[src/rtl/ex_pipe.sv]
// Execute stage: add/sub/compare, logic ops, iterative shifter, flag register and
// branch resolution behind a valid/stall handshake, with one output register.
module ex_pipe #(
  parameter int unsigned WIDTH      = 32,
  parameter int unsigned PC_WIDTH   = 16,
  parameter int unsigned RA_WIDTH   = 4,
  parameter int unsigned SHIFT_STEP = 4
) (
  input  logic                clk,
  input  logic                rst,
  input  logic                v_i,
  input  logic                stall_i,
  output logic                stall_o,
  input  logic [3:0]          op_i,
  input  logic                immf_i,
  input  logic [WIDTH-1:0]    rd_value_i,
  input  logic [WIDTH-1:0]    rs_value_i,
  input  logic [WIDTH-1:0]    imm_value_i,
  input  logic [RA_WIDTH-1:0] rd_addr_i,
  input  logic [2:0]          cc_i,
  input  logic [PC_WIDTH-1:0] pc_value_i,
  output logic                v_o,
  output logic [WIDTH-1:0]    result_o,
  output logic [RA_WIDTH-1:0] rd_addr_o,
  output logic                wb_en_o,
  output logic                branch_en_o,
  output logic [PC_WIDTH-1:0] branch_addr_o,
  output logic [5:0]          flags_o
);

  localparam int unsigned SA_W  = $clog2(WIDTH);
  localparam int unsigned K_W   = SA_W + 1;
  localparam int unsigned SUM_W = WIDTH + 1;

  localparam logic [0:0] S_IDLE  = 1'b0;
  localparam logic [0:0] S_SHIFT = 1'b1;

  localparam logic [3:0] OP_SUB = 4'd1;
  localparam logic [3:0] OP_AND = 4'd2;
  localparam logic [3:0] OP_OR  = 4'd3;
  localparam logic [3:0] OP_XOR = 4'd4;
  localparam logic [3:0] OP_SLL = 4'd5;
  localparam logic [3:0] OP_SRL = 4'd6;
  localparam logic [3:0] OP_SRA = 4'd7;
  localparam logic [3:0] OP_BRR = 4'd8;
  localparam logic [3:0] OP_BRA = 4'd9;
  localparam logic [3:0] OP_CMP = 4'd10;

  localparam logic [1:0] SH_SLL = 2'b01;
  localparam logic [1:0] SH_SRA = 2'b11;

  localparam int unsigned F_Z = 5;
  localparam int unsigned F_P = 4;
  localparam int unsigned F_N = 3;
  localparam int unsigned F_C = 2;
  localparam int unsigned F_V = 1;

  logic [0:0]          state_q, state_d;
  logic [WIDTH-1:0]    sh_q, sh_d;
  logic [SA_W-1:0]     rem_q, rem_d;
  logic [1:0]          shop_q, shop_d;
  logic                shc_q, shc_d;
  logic [RA_WIDTH-1:0] shrd_q, shrd_d;
  logic                v_q, v_d;
  logic [WIDTH-1:0]    result_q, result_d;
  logic [RA_WIDTH-1:0] rd_addr_q, rd_addr_d;
  logic                wb_en_q, wb_en_d;
  logic                br_en_q, br_en_d;
  logic [PC_WIDTH-1:0] br_addr_q, br_addr_d;
  logic [5:0]          flags_q, flags_d;

  function automatic logic [5:0] mk_flags(input logic [WIDTH-1:0] r, input logic c,
                                          input logic v);
    logic z;
    z = (r == '0);
    return {z, ~z & ~r[WIDTH-1], r[WIDTH-1], c, v, 1'b0};
  endfunction

  // Single-cycle datapath: adder, logic ops, branch condition and target.
  logic [WIDTH-1:0]    opr1, addend, alu_res;
  logic [SUM_W-1:0]    sum;
  logic                is_sub, alu_c, alu_v, taken;
  logic [PC_WIDTH-1:0] br_target;

  always_comb begin
    opr1    = immf_i ? imm_value_i : rs_value_i;
    is_sub  = (op_i == OP_SUB) || (op_i == OP_CMP);
    addend  = is_sub ? ~opr1 : opr1;
    sum     = {1'b0, rd_value_i} + {1'b0, addend} + SUM_W'(is_sub);
    alu_res = sum[WIDTH-1:0];
    alu_c   = sum[WIDTH];
    alu_v   = (rd_value_i[WIDTH-1] == addend[WIDTH-1]) &&
              (sum[WIDTH-1] != rd_value_i[WIDTH-1]);
    case (op_i)
      OP_AND: begin alu_res = rd_value_i & opr1; alu_c = 1'b0; alu_v = 1'b0; end
      OP_OR:  begin alu_res = rd_value_i | opr1; alu_c = 1'b0; alu_v = 1'b0; end
      OP_XOR: begin alu_res = rd_value_i ^ opr1; alu_c = 1'b0; alu_v = 1'b0; end
      default: ;
    endcase
    case (cc_i)
      3'd0:    taken = 1'b1;
      3'd1:    taken = flags_q[F_Z];
      3'd2:    taken = ~flags_q[F_Z];
      3'd3:    taken = flags_q[F_P];
      3'd4:    taken = flags_q[F_N];
      3'd5:    taken = flags_q[F_C];
      3'd6:    taken = flags_q[F_V];
      default: taken = 1'b0;
    endcase
    br_target = (op_i == OP_BRA) ? opr1[PC_WIDTH-1:0] : pc_value_i + opr1[PC_WIDTH-1:0];
  end

  // One shifter iteration; carry tracks the last bit pushed out.
  logic [K_W-1:0]   step_k;
  logic [WIDTH-1:0] step_res, l_out, r_out;
  logic             step_c;

  always_comb begin
    step_k = (K_W'(rem_q) > K_W'(SHIFT_STEP)) ? K_W'(SHIFT_STEP) : K_W'(rem_q);
    l_out  = sh_q >> (K_W'(WIDTH) - step_k);
    r_out  = sh_q >> (step_k - K_W'(1));
    case (shop_q)
      SH_SLL:  begin step_res = sh_q << step_k;            step_c = l_out[0]; end
      SH_SRA:  begin step_res = $signed(sh_q) >>> step_k;  step_c = r_out[0]; end
      default: begin step_res = sh_q >> step_k;            step_c = r_out[0]; end
    endcase
  end

  logic accept, out_free, is_shift;

  assign stall_o  = (state_q != S_IDLE) | (v_q & stall_i);
  assign accept   = v_i & ~stall_o;
  assign out_free = ~(v_q & stall_i);
  assign is_shift = (op_i == OP_SLL) || (op_i == OP_SRL) || (op_i == OP_SRA);

  always_comb begin
    state_d   = state_q;
    sh_d      = sh_q;
    rem_d     = rem_q;
    shop_d    = shop_q;
    shc_d     = shc_q;
    shrd_d    = shrd_q;
    v_d       = v_q;
    result_d  = result_q;
    rd_addr_d = rd_addr_q;
    wb_en_d   = wb_en_q;
    br_en_d   = br_en_q;
    br_addr_d = br_addr_q;
    flags_d   = flags_q;
    if (out_free) v_d = 1'b0;
    case (state_q)
      S_IDLE: begin
        if (accept && is_shift) begin
          state_d = S_SHIFT;
          sh_d    = rd_value_i;
          rem_d   = opr1[SA_W-1:0];
          shop_d  = op_i[1:0];
          shc_d   = 1'b0;
          shrd_d  = rd_addr_i;
        end else if (accept) begin
          v_d       = 1'b1;
          rd_addr_d = rd_addr_i;
          wb_en_d   = (op_i <= OP_XOR);
          br_en_d   = 1'b0;
          if ((op_i == OP_BRR) || (op_i == OP_BRA)) begin
            result_d  = WIDTH'(br_target);
            br_en_d   = taken;
            br_addr_d = br_target;
          end else if (op_i > OP_CMP) begin
            result_d = '0;
          end else begin
            result_d = alu_res;
            flags_d  = mk_flags(alu_res, alu_c, alu_v);
          end
        end
      end
      default: begin
        if (rem_q != '0) begin
          sh_d  = step_res;
          rem_d = rem_q - SA_W'(step_k);
          shc_d = step_c;
        end else if (out_free) begin
          v_d       = 1'b1;
          result_d  = sh_q;
          rd_addr_d = shrd_q;
          wb_en_d   = 1'b1;
          br_en_d   = 1'b0;
          flags_d   = mk_flags(sh_q, shc_q, 1'b0);
          state_d   = S_IDLE;
        end
      end
    endcase
  end

  always_ff @(posedge clk) begin
    if (!rst) begin
      state_q   <= S_IDLE;
      sh_q      <= '0;
      rem_q     <= '0;
      shop_q    <= '0;
      shc_q     <= 1'b0;
      shrd_q    <= '0;
      v_q       <= 1'b0;
      result_q  <= '0;
      rd_addr_q <= '0;
      wb_en_q   <= 1'b0;
      br_en_q   <= 1'b0;
      br_addr_q <= '0;
      flags_q   <= '0;
    end else begin
      state_q   <= state_d;
      sh_q      <= sh_d;
      rem_q     <= rem_d;
      shop_q    <= shop_d;
      shc_q     <= shc_d;
      shrd_q    <= shrd_d;
      v_q       <= v_d;
      result_q  <= result_d;
      rd_addr_q <= rd_addr_d;
      wb_en_q   <= wb_en_d;
      br_en_q   <= br_en_d;
      br_addr_q <= br_addr_d;
      flags_q   <= flags_d;
    end
  end

  assign v_o           = v_q;
  assign result_o      = result_q;
  assign rd_addr_o     = rd_addr_q;
  assign wb_en_o       = wb_en_q;
  assign branch_en_o   = br_en_q;
  assign branch_addr_o = br_addr_q;
  assign flags_o       = flags_q;

endmodule
[config.mk]
export PLATFORM = asap7
export DESIGN_NAME = ex_pipe
export DESIGN_NICKNAME = d
export VERILOG_FILES = /design/src/rtl/ex_pipe.sv
export SDC_FILE = /design/constraint.sdc
export NUM_CORES = 1
export LEC_CHECK = 0
export ABC_AREA = 1
export BUFFER_PORTS_ARGS = -buffer_cell BUFx2_ASAP7_75t_R
export CORE_MARGIN = 2
export CORE_UTILIZATION = 34
export CORNER = BC
export CTS_CLUSTER_DIAMETER = 20
export DETAILED_ROUTE_END_ITERATION = 12
export PLACE_DENSITY_LB_ADDON = 0.1
export SETUP_SLACK_MARGIN = 10.0
export SKIP_CTS_REPAIR_TIMING = 1
export SLEW_MARGIN = 20
export SYNTH_ARGS = -nofsm -noshare
export SYNTH_HDL_FRONTEND = slang
export SYNTH_SLANG_ARGS = --single-unit
[constraint.sdc]
# times in ps, capacitances in fF
create_clock -name clk -period 850 [get_ports clk]
set_input_delay 0 -clock clk [delete_from_list [all_inputs] [get_ports clk]]
set_output_delay 0 -clock clk [all_outputs]
set_load 1 [all_outputs]
==> flow_summary.json, run 1 <==
{
  "drtAntennaViolNets": 0,
  "critPathLaunch": "rem_q[3]",
  "grt_pass1_vias": 17143,
  "crit_path_top_delay_cell": "INVx1",
  "finalHoldViolCount": 0,
  "power_density_mw_per_mm2": 3531,
  "endpoint": "sh_q[11]",
  "synthesis.nets": 2308,
  "reg2reg_from": "rem_q[3]",
  "worst-path-max-fanout": 60,
  "cp_data_required_time_ps": 895,
  "tightest_slew_ps": 233.9,
  "worst_path_largest_cell_delay_ps": 105,
  "swShare": 0.4516,
  "synthTopCellsByCount": "INVx1, NAND2x1, AO21x1",
  "vias": 19758,
  "cts-root-buf": "BUFx8",
  "rows": 94,
  "p_sw_mw": 0.3852,
  "cts.sinks": 105,
  "ys_top_cells_by_area": "DFFHQNx1, NAND2x1, AO21x1, NOR2x1, AOI21x1",
  "timing.max_cap.violations": 0,
  "internal_power_mw": 0.4677,
  "synth_top_area_frac": 0.1368,
  "io_buffers": 188,
  "tns_ps": 0,
  "avgSynthCellArea_um2": 0.1029,
  "regArea_um2": 30.62,
  "worst_setup_path_start_kind": "flop",
  "hold-worst-slack_ps": 0.6319,
  "cts_tree": "built",
  "layout_setup_ws_ps": 327.7,
  "drive_gt1_frac": 0.2633,
  "core-area_um2": 649.6,
  "status": "finished clean",
  "p_seq_frac": 0.253,
  "drc": 0,
  "wl_um": 7612,
  "finClkSkew_ps": 3.917,
  "synthArstFlopShare": 0,
  "ys.flop_type": "DFFHQNx1",
  "drtPass1Iterations": 4,
  "rsz0062_at_grt": "no",
  "grt-ovfl-total": 0,
  "syn2layout_area_growth_pct": 7.934,
  "max_freq_mhz": 1915,
  "syn_inst": 2176,
  "gp_congestion": 0.5964,
  "ir_drop_v": 0.001208,
  "cp_cell_sequence": "NAND2x1 -> NOR2x1 -> BUFx3 -> AND2x2 -> INVx1 -> AO21x1 -> AND2x2 -> AO21x1 -> NAND2x1 -> AND3x1 -> OAI21x1 -> OA211x2 -> AO21x1 -> AND2x2",
  "r2r_end": "sh_q[11]",
  "dp.cells": 2498,
  "arrival_ps": 568,
  "ys_ff_latch": 105,
  "period_share": 0.6145,
  "synth_area_um2": 223.8,
  "first_iter_violations": 352,
  "ys_seq_area_frac": 0.1368,
  "ys_warn_count": 1,
  "maxSlewViolCount": 0,
  "dieArea_um2": 879.5,
  "post_drt_wl_per_cell_um": 2.991,
  "grt_max_degree": 66,
  "power_mw": 0.8531,
  "clock_latency_ps": 47,
  "num_io_pins": 190,
  "utilization": 0.3719,
  "worst_setup_path_end_kind": "flop",
  "path_clk_slew_ps": 18,
  "multi_input_area_um2": 168.4,
  "pwr-share-comb": 0.571,
  "ctsHtreeMaxLevel": 3,
  "cts_buffers": 9,
  "clk_path_buf_depth": 2,
  "yosysTopAreaCell": "DFFHQNx1",
  "slew_headroom": 0.2691,
  "hpwlAfterDp_um": 6117,
  "layout.cells.non_filler": 2545,
  "critPathKind": "flop to flop",
  "fin_area_um2": 241.6,
  "power.leakage_nw": 153.9,
  "rrSetupSlack_ps": 328,
  "ys_types": 44,
  "clkPwrFrac": 0.176,
  "placedInstanceArea_um2": 236.0,
  "grt_pass1_wl_um": 10840,
  "n_antenna_cell": 0,
  "worstRegToRegCells": 14,
  "track_usage": 0.09953,
  "nets": 2437,
  "setup_violations": 0,
  "yosys.cell_count.top_type": "INVx1",
  "hp-class": "input pin to flop",
  "vias_per_cell": 7.763,
  "dieHeight_um": 29.66,
  "die_w_um": 29.66,
  "n_fill_cell": 3577,
  "period_needed_ps": 522.3,
  "pre_cts_slack_ps": 313.1,
  "start_util": 0.3445
}
==> flip-flops by register name, indices dropped and copies added, names as in the netlist <==
| signal | cells |
|---|---|
| result_o | 32 |
| sh_q | 32 |
| branch_addr_o | 16 |
| flags_o | 5 |
| rem_q | 5 |
| rd_addr_o | 4 |
| shrd_q | 4 |
| shop_q | 2 |
| branch_en_o | 1 |
| shc_q | 1 |
| state_q | 1 |
| v_o | 1 |
| wb_en_o | 1 |
==> power groups by stage <==
stage / Sequential (mW) / Clock (mW) / Combinational [mW]
3_3_place_gp: 0.223 / 0 / 0.482
6_report: 0.216 / 0.150 / 0.487
2_1_floorplan: 0.220 / 0 / 0.399
5_1_grt: 0.216 / 0.157 / 0.508
4_1_cts: 0.216 / 0.151 / 0.484
3_5_place_dp: 0.223 / 0 / 0.483
==> routing by layer <==
layer / global-route usage / wire, um / up-vias
M2: 0.2243 / 2953 / 11021
M5: 0.02021 / 214 / 0
M6: 0 / 0 / 0
M1: - / - / 7457
M7: 0 / 0 / -
M3: 0.2083 / 3791 / 1128
M4: 0.02748 / 653 / 152
==> cell families (layout without fill, tap and decap cells) <==
logic type                 after synthesis  after routing  share of synthesized area
adders and majority gates                5              5                   0.004234
DFF                                    105            105                     0.1368
and+or+nand+nor                        718            718                     0.2988
AOI/OAI and AO/OA                      831            831                     0.4047
xor gates and xnor gates                62             62                    0.04488
buffers and inverters                  454            587                     0.1104
other                                    1              1                  0.0001954
==> cells in the final DEF (no fill, tap or decap), types with 5 or more instances in the layout <==
cell type / count
INVx1: 327
NAND2x1: 277
AO21x1: 255
NOR2x1: 252
BUFx2: 220
AOI21x1: 182
OA21x2: 144
OAI21x1: 112
DFFHQNx1: 105
AND2x2: 81
XOR2x2: 42
AO32x1: 31
OA211x2: 29
NAND3x1: 29
AND3x1: 28
AO221x1: 27
AOI221x1: 16
BUFx3: 15
AOI22x1: 14
XNOR2x2: 13
NOR2x2: 11
OA22x2: 11
NAND2x2: 9
BUFx8: 9
INVx2: 7
OR2x2: 7
NOR3x1: 7
AND4x1: 6
AO22x1: 6
OR4x1: 5
==> cell type report <==
class / instances / share of cell area
Clock buffer: 10 / 0.008329
Clock inverter: 5 / 0.005009
Inverter: 336 / 0.06156
Multi-Input combinational cell: 1616 / 0.6973
Sequential cell: 105 / 0.1267
Tap cell: 236 / 0.02849
Tie cell: 1 / 0.0001811
Timing Repair Buffer: 236 / 0.07242
==> worst min-delay path by stage <==
stage	startpoint	end	cells past startpoint
after floorplan	rd_addr_i[0]	shrd_q[0]	1
after global placement	rd_addr_i[0]	shrd_q[0]	2
after detailed placement	rd_addr_i[0]	shrd_q[0]	2
after CTS	rd_addr_i[0]	shrd_q[0]	2
after global routing	pc_value_i[14]	branch_addr_o[15]	6
final	rd_value_i[26]	sh_q[26]	4
==> worst max-delay path: cells and delay by family, from the launching register on <==
| kind | cells | cell delay [ps] |
|---|---|---|
| AOI/OAI and AO/OA | 5 | 116 |
| buffers and inverters | 2 | 144 |
| DFF | 1 | 51 |
| and+or+nand+nor | 7 | 184 |
Note: power is estimated with default switching activity, not from simulation.
==> run 2, diff against run 1 <==
ABC_AREA = 0   (was 1)
clock period = 473 ps   (was 850 ps; I/O delays follow)
==> flow_summary.json, run 2 <==
{
  "status": "finished clean",
  "num_io_pins": 190,
  "ys_top_cells_by_area": "DFFHQNx1, AO21x1, OA211x2, XNOR2x2, BUFx2",
  "multi_input_area_um2": 178.6,
  "crit_path_top_delay_cell": "OR4x2",
  "rows": 95,
  "start_util": 0.3470,
  "critPathKind": "input pin to flop",
  "worst_path_largest_cell_delay_ps": 35,
  "synth_comb_area_leader": "compound AO/OA/AOI/OAI gates",
  "nets": 2305,
  "final_cell_mix": "AO21x1, BUFx2, OA211x2",
  "slew_headroom": 0.1683,
  "first_iter_violations": 623,
  "min_delay_worst_endpoint": "sh_q[9]",
  "rrSetupSlack_ps": 100,
  "rsz0062_at_grt": "no",
  "synthArstFlopShare": 0,
  "vias_per_cell": 8.713,
  "cts.sinks": 105,
  "arrival_ps": 453,
  "fin_area_um2": 247.9,
  "cts-root-buf": "BUFx8",
  "period_share": 0.8791,
  "synthesis.nets": 2213,
  "core-area_um2": 666.2,
  "mostFrequentLayoutCell": "AO21x1",
  "grt_max_degree": 86,
  "ys_warn_count": 1,
  "ys_ff_latch": 105,
  "tns_ps": 0,
  "gp_congestion": 0.5957,
  "drtAntennaViolNets": 0,
  "grt_pass1_wl_um": 11490,
  "cts_buffers": 9,
  "path_clk_slew_ps": 20,
  "clk_path_buf_depth": 2,
  "worst-path-max-fanout": 7,
  "hp-class": "input pin to flop",
  "min_from": "rd_value_i[9]",
  "io_buffers": 188,
  "hpwlAfterDp_um": 6126,
  "finClkSkew_ps": 4.113,
  "cts_tree": "built",
  "synth_top_area_frac": 0.1325,
  "grt-ovfl-total": 0,
  "worst_setup_path_start_kind": "input pin",
  "synth_area_um2": 231.2,
  "yosysTopAreaCell": "DFFHQNx1",
  "ir_drop_v": 0.002420,
  "max_freq_mhz": 2405,
  "ctsHtreeMaxLevel": 3,
  "grt_pass1_vias": 17973,
  "die_w_um": 30.07,
  "reg2reg_from": "rem_q[2]",
  "power_density_mw_per_mm2": 6638,
  "dp.cells": 2366,
  "ys_seq_area_frac": 0.1325,
  "r2r_end": "sh_q[26]",
  "synthXorXnorAreaFrac": 0.08546,
  "synth_compound_area_frac": 0.4083,
  "placedInstanceArea_um2": 242.5,
  "dieHeight_um": 30.07,
  "tightest_slew_ps": 266.2,
  "n_antenna_cell": 0,
  "period_needed_ps": 415.8,
  "setup_violations": 0,
  "layout.cells.non_filler": 2416,
  "worstHoldPathCells": 3,
  "wl_um": 8083,
  "clock_latency_ps": 46,
  "synthTopCellsByCount": "AO21x1, BUFx2, OA211x2",
  "drc": 0,
  "utilization": 0.3720,
  "n_fill_cell": 3496,
  "maxSlewViolCount": 0,
  "cp_data_required_time_ps": 511,
  "syn2layout_area_growth_pct": 7.222,
  "drtPass1Iterations": 6,
  "cp_cell_sequence": "BUFx2 -> BUFx2 -> INVx4 -> OR4x2 -> NAND2x2 -> XNOR2x2 -> FAx1 -> OR2x2 -> AO221x2 -> AO211x2 -> AO21x1 -> AO211x2 -> OA211x2 -> AND5x2 -> AND5x1 -> AND5x1 -> AND4x1 -> AO21x2",
  "syn_inst": 2081,
  "drive_gt1_frac": 0.4591,
  "hold-worst-slack_ps": 3.460,
  "ys.flop_type": "DFFHQNx1",
  "worstRegToRegCells": 10,
  "timing.max_cap.violations": 0,
  "track_usage": 0.1026,
  "synth_fa_ha_area_frac": 0.02681,
  "yosys.cell_count.top_type": "AO21x1",
  "synth-simple-area-share": 0.2518,
  "ys_types": 51,
  "vias": 21050,
  "dieArea_um2": 904.4,
  "regArea_um2": 30.63,
  "power.leakage_nw": 167.3,
  "worst_setup_path_end_kind": "flop",
  "post_drt_wl_per_cell_um": 3.346,
  "finalHoldViolCount": 0,
  "avgSynthCellArea_um2": 0.1111
}
## run 2: cell count changes after synthesis, sizes merged, moves of 63 or more
cell	previous run	this run
NOR2	263	44
INV	336	141
NAND2	286	123
OA211	29	185
AOI21	182	64
AND3	28	118
BUF	118	207
XNOR2	17	105
OR3	2	74
OAI21	112	49
## run 2: kinds of logic after synthesis
logic type,after synthesis
compound gates,822
xor+xnor,123
fa+ha+maj,45
buf+inv,348
flops,105
other cells,1
simple gates,637
## run 2: how the worst max path moves through the flow
stage | start | endpoint | slack, ps | cells after the start
final | op_i[1] | flags_o[5] | 57 | 18
after global placement | immf_i | result_o[14] | 17 | 21
after floorplan | op_i[2] | flags_o[5] | 9 | 20
after global routing | op_i[1] | flags_o[5] | 52 | 18
after CTS | immf_i | result_o[14] | 70 | 21
after detailed placement | immf_i | result_o[14] | 15 | 21
## run 2: area by class of cell
class / count / share of cell area
clock buffers: 10 / 0.008118
clock inverters: 6 / 0.003529
inverters: 141 / 0.02518
multi-input cells: 1627 / 0.7207
flip-flops and latches: 105 / 0.1236
well taps: 238 / 0.02800
tie cells: 1 / 0.0001765
repair buffers: 288 / 0.09071
## run 2: routing by layer
| layer | vias to the layer above | wire [um] | global-route usage |
|---|---|---|---|
| M1 | 7726 | - | - |
| M2 | 11872 | 3250 | 0.2424 |
| M3 | 1276 | 3759 | 0.1981 |
| M4 | 176 | 760 | 0.03113 |
| M5 | 0 | 312 | 0.02843 |
| M6 | 0 | 0 | 0 |
| M7 | - | 0 | 0 |
## run 2: stage by stage
step	setup slack, ps	total power [mW]
after floorplan	9.156	1.218
final	57.18	1.645
after global placement	16.61	1.375
after global routing	52.35	1.698
after CTS	70.23	1.640
after detailed placement	14.63	1.376
## run 2: where the power goes
group	internal, mW	switching [mW]
combinational	0.497	0.480
clock	0.126	0.144
sequential	0.372	0.0260
## run 2: critical path: cells and delay by family
kind                     cells  cell delay (ps)
buffers and inverters        3               42
AND/OR/NAND/NOR              7              189
AO/OA/AOI/OAI                6              157
XOR/XNOR                     1               28
adder cells (fa/ha/maj)      1               30
==> run 3, diff against run 2 <==
RECOVER_POWER = 100   (was unset)
REMOVE_ABC_BUFFERS = 1   (was unset)
==> flow_summary.json, run 3 (synthesis results as in run 2) <==
{
  "setup_violations": 0,
  "final_cell_mix": "AO21x1, BUFx2, OA211x2",
  "worst_setup_path_end_kind": "flop",
  "fin_area_um2": 248.9,
  "cts_tree": "built",
  "dp.cells": 2387,
  "clk_path_buf_depth": 2,
  "start_util": 0.3470,
  "n_fill_cell": 3576,
  "layout_setup_ws_ps": 28.33,
  "power_mw": 1.630,
  "io_buffers": 188,
  "drtPass1Iterations": 4,
  "layout.cells.non_filler": 2433,
  "die_w_um": 30.07,
  "period_needed_ps": 444.7,
  "finalHoldViolCount": 0,
  "clkPwrFrac": 0.155,
  "arrival_ps": 478,
  "tightest_slew_ps": 295.5,
  "clock_latency_ps": 46,
  "mostFrequentLayoutCell": "AO21x1",
  "num_io_pins": 190,
  "maxSlewViolCount": 0,
  "period_share": 0.9401,
  "hp-class": "input pin to flop",
  "syn2layout_area_growth_pct": 7.682,
  "cts_buffers": 9,
  "dieHeight_um": 30.07,
  "post_drt_wl_per_cell_um": 3.303,
  "n_antenna_cell": 0,
  "internal_power_mw": 0.9877,
  "rows": 95,
  "wl_um": 8036,
  "grt_pass1_vias": 18059,
  "tns_ps": 0,
  "p_seq_frac": 0.244,
  "timing.max_cap.violations": 0,
  "track_usage": 0.1017,
  "drtAntennaViolNets": 0,
  "drc": 0,
  "pwr-share-comb": 0.601,
  "first_iter_violations": 476,
  "swShare": 0.3940,
  "grt-ovfl-total": 0,
  "cts-root-buf": "BUFx8",
  "cts.sinks": 105,
  "nets": 2322,
  "gp_congestion": 0.5876,
  "hold-worst-slack_ps": 1.197,
  "power.leakage_nw": 167.6,
  "p_sw_mw": 0.6423,
  "finClkSkew_ps": 3.455,
  "hpwlAfterDp_um": 6096,
  "worst-path-max-fanout": 30,
  "grt_pass1_wl_um": 11360,
  "rsz0062_at_grt": "no",
  "critPathKind": "flop to flop",
  "vias": 21144,
  "drive_gt1_frac": 0.4610,
  "rrSetupSlack_ps": 28,
  "path_clk_slew_ps": 24,
  "power_density_mw_per_mm2": 6549,
  "core-area_um2": 666.2,
  "dieArea_um2": 904.4,
  "slew_headroom": 0.07664,
  "status": "finished clean",
  "worst_setup_path_start_kind": "flop",
  "grt_max_degree": 86,
  "pre_cts_slack_ps": 2.997,
  "placedInstanceArea_um2": 244.5,
  "max_freq_mhz": 2249,
  "vias_per_cell": 8.691,
  "ctsHtreeMaxLevel": 3,
  "cp_data_required_time_ps": 506,
  "utilization": 0.3736,
  "ir_drop_v": 0.002212
}
[run 3: cell count changes in the layout (fill, tap and decap cells not counted), sizes merged]
cell / before / now
BUF: 298 / 316
INV: 146 / 145
[run 3: layer usage]
layer,GRT usage,up-vias,routed length [um]
M7,0,-,0
M6,0,0,0
M5,0.02843,2,291
M4,0.02424,173,691
M3,0.1992,1313,3785
M2,0.2425,11895,3268
M1,-,7761,-
[run 3: path summary, 6_finish.rpt]
path / from / cells past startpoint / end
worst min register to register: rd_addr_o[1] / 1 / rd_addr_o[1]
worst min-delay path: pc_value_i[14] / 4 / result_o[14]
worst max-delay path: rem_q[3] / 11 / sh_q[10]
worst max register to register: rem_q[3] / 11 / sh_q[10]
[run 3: area by class of cell]
cell class | count | area (um^2) | share of cell area
tap | 238 | 6.940 | 0.02788
timing repair buffer | 305 | 23.95 | 0.09623
sequential | 105 | 30.63 | 0.1231
clock buffer | 11 | 1.881 | 0.007556
multi-input combinational | 1627 | 178.5 | 0.7170
tie | 1 | 0.04374 | 0.0001757
clock inverter | 5 | 0.7727 | 0.003104
inverter | 141 | 6.226 | 0.02501
[run 3: power by group through the flow]
stage | logic (mW) | registers, mW | clock network [mW]
after floorplan | 0.765 | 0.408 | 0
after global placement | 0.968 | 0.410 | 0
after detailed placement | 0.970 | 0.410 | 0
after CTS | 0.972 | 0.398 | 0.255
after global routing | 1.02 | 0.399 | 0.265
final | 0.979 | 0.398 | 0.253
[run 3: critical path: stages, from the launching register on]
cell,delay [ps]
DFFHQNx1,49
AND3x1,82
NAND2x1,80
BUFx2,52
AO21x1,25
INVx1,11
AO21x1,22
AO21x1,19
NAND2x1,7
AO21x1,19
OA211x2,29
AOI211x1,11
